==> src/rtl/pipe_pkg.sv <==
// Shared pipeline definitions for the IF/ID stage: NOP encoding, opcode
// field bounds, buffer depth and performance-counter width.
package pipe_pkg;

  localparam logic [31:0] NOP_INST    = 32'h0;
  localparam int          OP_MSB      = 31;
  localparam int          OP_LSB      = 26;
  localparam int          OP_W        = OP_MSB - OP_LSB + 1;
  localparam int          IF_ID_DEPTH = 2;
  localparam int          CNT_W       = 16;

  // Occupancy needs to represent 0..IF_ID_DEPTH inclusive.
  localparam int          OCC_W       = 2;
  localparam logic [OCC_W-1:0] OCC_FULL = OCC_W'(IF_ID_DEPTH);

  typedef struct packed {
    logic [31:0] pc;
    logic [31:0] inst;
  } if_id_entry_t;

  // Saturating increment for the performance counters.
  function automatic logic [CNT_W-1:0] sat_inc(input logic [CNT_W-1:0] cnt);
    return (&cnt) ? cnt : cnt + CNT_W'(1);
  endfunction

endpackage

==> src/rtl/if_id_fifo.sv <==
// Two-entry storage for fetched {pc, inst} pairs with 1-bit read/write
// pointers. Push/pop qualification is done by the caller; clear_i empties
// the buffer and overrides push and pop.
module if_id_fifo
  import pipe_pkg::*;
(
  input  logic             clk_i,
  input  logic             rst_i,
  input  logic             push_i,
  input  logic             pop_i,
  input  logic             clear_i,
  input  logic [31:0]      pc_i,
  input  logic [31:0]      inst_i,
  output logic [OCC_W-1:0] count_o,
  output logic [31:0]      head_pc_o,
  output logic [31:0]      head_inst_o
);

  if_id_entry_t [IF_ID_DEPTH-1:0] mem_q, mem_d;
  logic                           wr_ptr_q, wr_ptr_d;
  logic                           rd_ptr_q, rd_ptr_d;
  logic [OCC_W-1:0]               count_q, count_d;

  // Next-state for storage, pointers and occupancy.
  always_comb begin
    mem_d    = mem_q;
    wr_ptr_d = wr_ptr_q;
    rd_ptr_d = rd_ptr_q;
    count_d  = count_q;
    if (clear_i) begin
      wr_ptr_d = 1'b0;
      rd_ptr_d = 1'b0;
      count_d  = '0;
    end else begin
      if (push_i) begin
        mem_d[wr_ptr_q] = '{pc: pc_i, inst: inst_i};
        wr_ptr_d        = ~wr_ptr_q;
      end
      if (pop_i) begin
        rd_ptr_d = ~rd_ptr_q;
      end
      case ({push_i, pop_i})
        2'b10:   count_d = count_q + OCC_W'(1);
        2'b01:   count_d = count_q - OCC_W'(1);
        default: count_d = count_q;
      endcase
    end
  end

  // State registers; reset clears everything asynchronously.
  always_ff @(posedge clk_i or negedge rst_i) begin
    if (!rst_i) begin
      mem_q    <= '0;
      wr_ptr_q <= 1'b0;
      rd_ptr_q <= 1'b0;
      count_q  <= '0;
    end else begin
      mem_q    <= mem_d;
      wr_ptr_q <= wr_ptr_d;
      rd_ptr_q <= rd_ptr_d;
      count_q  <= count_d;
    end
  end

  assign count_o     = count_q;
  assign head_pc_o   = mem_q[rd_ptr_q].pc;
  assign head_inst_o = mem_q[rd_ptr_q].inst;

endmodule

==> src/rtl/if_id_buffer.sv <==
// IF/ID pipeline buffer: 2-entry valid/ready FIFO between fetch and decode
// with stall and flush handling. Optional stall/flush performance counters
// are built when IF_ID_PERF_CNT_EN is defined; otherwise they read as 0.
module if_id_buffer
  import pipe_pkg::*;
(
  input  logic        clk_i,
  input  logic        rst_i,
  input  logic [31:0] pc_i,
  input  logic [31:0] inst_i,
  input  logic        valid_i,
  output logic        ready_o,
  output logic        valid_o,
  input  logic        ready_i,
  output logic [31:0] pc_o,
  output logic [31:0] inst_o,
  output logic [5:0]  op_o,
  input  logic        stall_i,
  input  logic        flush_i,
  output logic [15:0] stall_cnt_o,
  output logic [15:0] flush_cnt_o
);

  logic [OCC_W-1:0] count;
  logic [31:0]      head_pc;
  logic [31:0]      head_inst;
  logic             push;
  logic             pop;
  logic             not_empty;

  assign not_empty = (count != '0);
  assign ready_o   = (count < OCC_FULL) && !flush_i;
  assign valid_o   = not_empty && !stall_i && !flush_i;
  assign push      = valid_i && ready_o;
  assign pop       = valid_o && ready_i;

  if_id_fifo u_fifo (
    .clk_i       (clk_i),
    .rst_i       (rst_i),
    .push_i      (push),
    .pop_i       (pop),
    .clear_i     (flush_i),
    .pc_i        (pc_i),
    .inst_i      (inst_i),
    .count_o     (count),
    .head_pc_o   (head_pc),
    .head_inst_o (head_inst)
  );

  // An empty buffer presents a NOP; otherwise the head is shown even while
  // valid_o is suppressed by stall or flush.
  assign pc_o   = not_empty ? head_pc   : 32'h0;
  assign inst_o = not_empty ? head_inst : NOP_INST;
  assign op_o   = inst_o[OP_MSB:OP_LSB];

`ifdef IF_ID_PERF_CNT_EN
  logic [CNT_W-1:0] stall_cnt_q, stall_cnt_d;
  logic [CNT_W-1:0] flush_cnt_q, flush_cnt_d;

  // Count stalled cycles that actually hold an entry, and every flush cycle.
  always_comb begin
    stall_cnt_d = stall_cnt_q;
    flush_cnt_d = flush_cnt_q;
    if (stall_i && not_empty) stall_cnt_d = sat_inc(stall_cnt_q);
    if (flush_i)              flush_cnt_d = sat_inc(flush_cnt_q);
  end

  // Counter registers.
  always_ff @(posedge clk_i or negedge rst_i) begin
    if (!rst_i) begin
      stall_cnt_q <= '0;
      flush_cnt_q <= '0;
    end else begin
      stall_cnt_q <= stall_cnt_d;
      flush_cnt_q <= flush_cnt_d;
    end
  end

  assign stall_cnt_o = stall_cnt_q;
  assign flush_cnt_o = flush_cnt_q;
`else
  assign stall_cnt_o = '0;
  assign flush_cnt_o = '0;
`endif

endmodule

==> config.mk <==
export PLATFORM = ihp-sg13g2
export DESIGN_NAME = if_id_buffer
export DESIGN_NICKNAME = d
export VERILOG_FILES = /design/src/rtl/pipe_pkg.sv /design/src/rtl/if_id_fifo.sv /design/src/rtl/if_id_buffer.sv
export SDC_FILE = /design/constraint.sdc
export NUM_CORES = 1
export LEC_CHECK = 0
export BUFFER_PORTS_ARGS = -buffer_cell sg13g2_buf_1
export CORE_UTILIZATION = 50
export CTS_CLUSTER_SIZE = 5
export DETAILED_ROUTE_END_ITERATION = 16
export GPL_TIMING_DRIVEN = 0
export PLACE_DENSITY = 0.81
export SYNTH_ARGS = -nofsm -noshare
export SYNTH_HDL_FRONTEND = slang
export SYNTH_SLANG_ARGS = --single-unit
==> constraint.sdc <==
create_clock -name clk_i -period 1.2 [get_ports clk_i]
set_input_delay 0.06 -clock clk_i [delete_from_list [all_inputs] [get_ports clk_i]]
set_output_delay 0.06 -clock clk_i [all_outputs]
set_load 0.01 [all_outputs]
==> impl_metrics.ini <==
[clock_tree]
clock-sinks = 132
insertion_delay_ns = 0.37
clk_pin_slew_ns = 0.03
ctsLongestPathBuffers = 3
cts_tree = done
numCtsBuffers = 49
h-tree-depth = 5
cts_root_buf = buf_8

[cells_and_area]
fin_nets = 1008
area_delta_synth_final_pct = 59.9
drive_gt1_frac = 0.301
stdcell_count = 940
final_util = 0.813
n_antenna_cell = 0

[floorplanning]
fp.coreArea_um2 = 23200
nWellTaps = 0
num_rows = 40
ios = 174
chipHeight_um = 188
dieArea_um2 = 35500
fp.dieW_um = 188
initial_core_util = 0.508

[yosys]
avgSynthCellArea_um2 = 21.3
synth_cell_types = 23
synth_seq_area_share = 0.550
synth-seq-cells = 132
netlist_instances = 553
ys_warn_count = 1
synth_area_um2 = 11800

[grt]
grt_pass1_vias = 5824
grt.overflow.total = 0
antenna_found_initial = 0
grt_pass1_wl_um = 45900
grt_max_degree = 17
track_usage = 0.115

[sta]
rsz0062_at_grt = yes
fmax_mhz = 741
period_needed_ns = 1.35
final_hold_viol_count = 0
drv_fanout = 1
worstMarginPinSlew_ns = 0.283
slew_headroom = 0.887
fin_ws_ns = -0.150
setup_viol = 68
layout_worst_path_cycle_share = 1.12
finClkSkew_ns = 0.00915
maxSlewViolCount = 0
whs_ns = 0.0512

[flow_run]
drv_cap = 0

[power_and_ir_drop]
power.total_mw = 17.2
ir_drop_uv = 9880
p_leak_nw = 530
p_per_area_nw_per_um2 = 914

[place]
dp_hpwl_um = 19200
gp_congestion = 0.610
place_inst = 784
portBuffers = 140

[drt]
routed-wl-metal4_um = 1160
wl_um = 32200
wl_per_cell_um = 34.2
ant_nets = 0
vias = 5614
drc = 0
vias_per_cell = 5.97
route.metal3.wl_um = 12300
drtIter0Drc = 358
drt_first_pass_iters = 4
metal2_length_um = 18700

[critical_path]
path_cells = buf_8, buf_16, buf_2, buf_16, buf_16, nand2b_1, a21oi_2, buf_2
worst_path_largest_cell_delay_ns = 0.19
worst_ep_arrival_time_ns = 1.29
cp-start-kind = flip-flop
cp_max_fo = 8
critPathSlowestCell = dfrbpq_2
required_ns = 1.14
crit_type = reg -> out
path_common_cell = buf_16
r2r_slack_ns = 0.06
endpoint_kind = output port

[hold_path]
min_path_type = in -> reg

[outcome]
violations = max-fanout violations, negative setup slack
run_status = finished with violations
[per-stage QoR]
stage	worst slack, ns	TNS, ns	cell area [µm²]
floorplan	0.249	0	12000
finish	-0.150	-4.42	18800
global route	-0.213	-8.94	18800
CTS	-0.116	-3.51	18100
detailed placement	-0.663	-79.94	13400
global placement	-2.01	-261.09	13000
[logic make-up (layout without fill, tap and decap cells)]
group,after synthesis,after routing,share of synthesized area
xor gates and xnor gates,1,1,0.00123
and+or+nand+nor,145,145,0.105
other,1,32,0.000617
muxes,128,128,0.197
AOI/OAI and AO/OA,68,68,0.0524
buffers and inverters,78,434,0.0935
DFF,132,132,0.550
[path summary, 6_finish.rpt]
kind,start,endpoint,cells after the start
worst max-delay path,u_fifo.rd_ptr_q,pc_o[20],8
worst min-delay path,ready_i,u_fifo.count_o[0],4
worst max register to register,u_fifo.count_o[1],u_fifo.mem_q[80],8
worst min register to register,u_fifo.mem_q[6],u_fifo.mem_q[6],1
max in group asynchronous,rst_i,u_fifo.mem_q[63],4
min in group asynchronous,rst_i,u_fifo.mem_q[58],3
[worst max-delay path: cells and delay by family, from the launching register on]
kind / cells / cell delay (ns)
AOI/OAI and AO/OA: 1 / 0.09
buffers and inverters: 6 / 0.50
DFF: 1 / 0.19
and+or+nand+nor: 1 / 0.12
[synth_stat cells]
cell	n	share of area
nand2b_2	1	0.0012
nand2_1	64	0.039
a21oi_1	66	0.051
buf_16	12	0.046
mux2_1	128	0.20
or3_1	1	0.0011
nand3b_1	2	0.0022
nor3_1	2	0.0015
nor2_1	2	0.0012
o21ai_1	2	0.0015
buf_1	44	0.027
buf_8	3	0.0060
and3_1	2	0.0022
nor4_1	1	0.00093
nor2b_1	1	0.00077
xnor2_1	1	0.0012
buf_2	17	0.013
inv_1	2	0.00093
dfrbpq_1	132	0.55
nor2_2	1	0.00093
nand2b_1	66	0.051
nor3_2	2	0.0028
tielo	1	0.00062
[flip-flops by register name, summed over array words and instances, names as in the netlist]
signal           count
u_fifo.rd_ptr_q      1
u_fifo.mem_q       128
u_fifo.count_o       2
u_fifo.wr_ptr_q      1
[metal layers]
metal	up-vias	share of wire	GRT usage
Metal5	-	0.00031	0
Metal4	2	0.036	0.00452
Metal3	165	0.38	0.157
Metal2	2746	0.58	0.317
Metal1	2701	-	-
[where the power goes]
part           internal [mW]  switching, mW
sequential              7.73          0.572
clock                   3.96           1.68
combinational           1.98           1.27
total                   13.7           3.53
[layout by cell type, fill, tap and decap left out, types with 3 or more instances in the layout]
master,n
nand2_1,49
buf_8,55
nor3_2,3
tielo,32
dlygate4sd3_1,65
a21oi_2,53
buf_16,73
dfrbpq_2,3
dfrbpq_1,129
a21oi_1,13
buf_2,75
nand2b_1,63
buf_1,159
nand2_2,15
nand2b_2,4
mux2_1,128
inv_1,6
[final cells by class]
| cell class | count | area [µm²] |
|---|---|---|
| timing repair buffer | 311 | 4620 |
| fill | 713 | 4340 |
| buffer | 68 | 1390 |
| tie | 32 | 232 |
| clock inverter | 4 | 21.8 |
| inverter | 2 | 10.9 |
| sequential | 132 | 6470 |
| clock buffer | 49 | 1500 |
| multi-input combinational | 342 | 4560 |
[timing repair]
action / CTS / global route
setup buffers: 29 / 20
resized for setup: 259 / 86
pin swaps: 15 / 31
endpoints found under the setup margin: 193 / 169
endpoints found under the hold margin: 129 / 0
hold buffers: 65 / 0
Note: power is estimated with default switching activity, not from simulation.
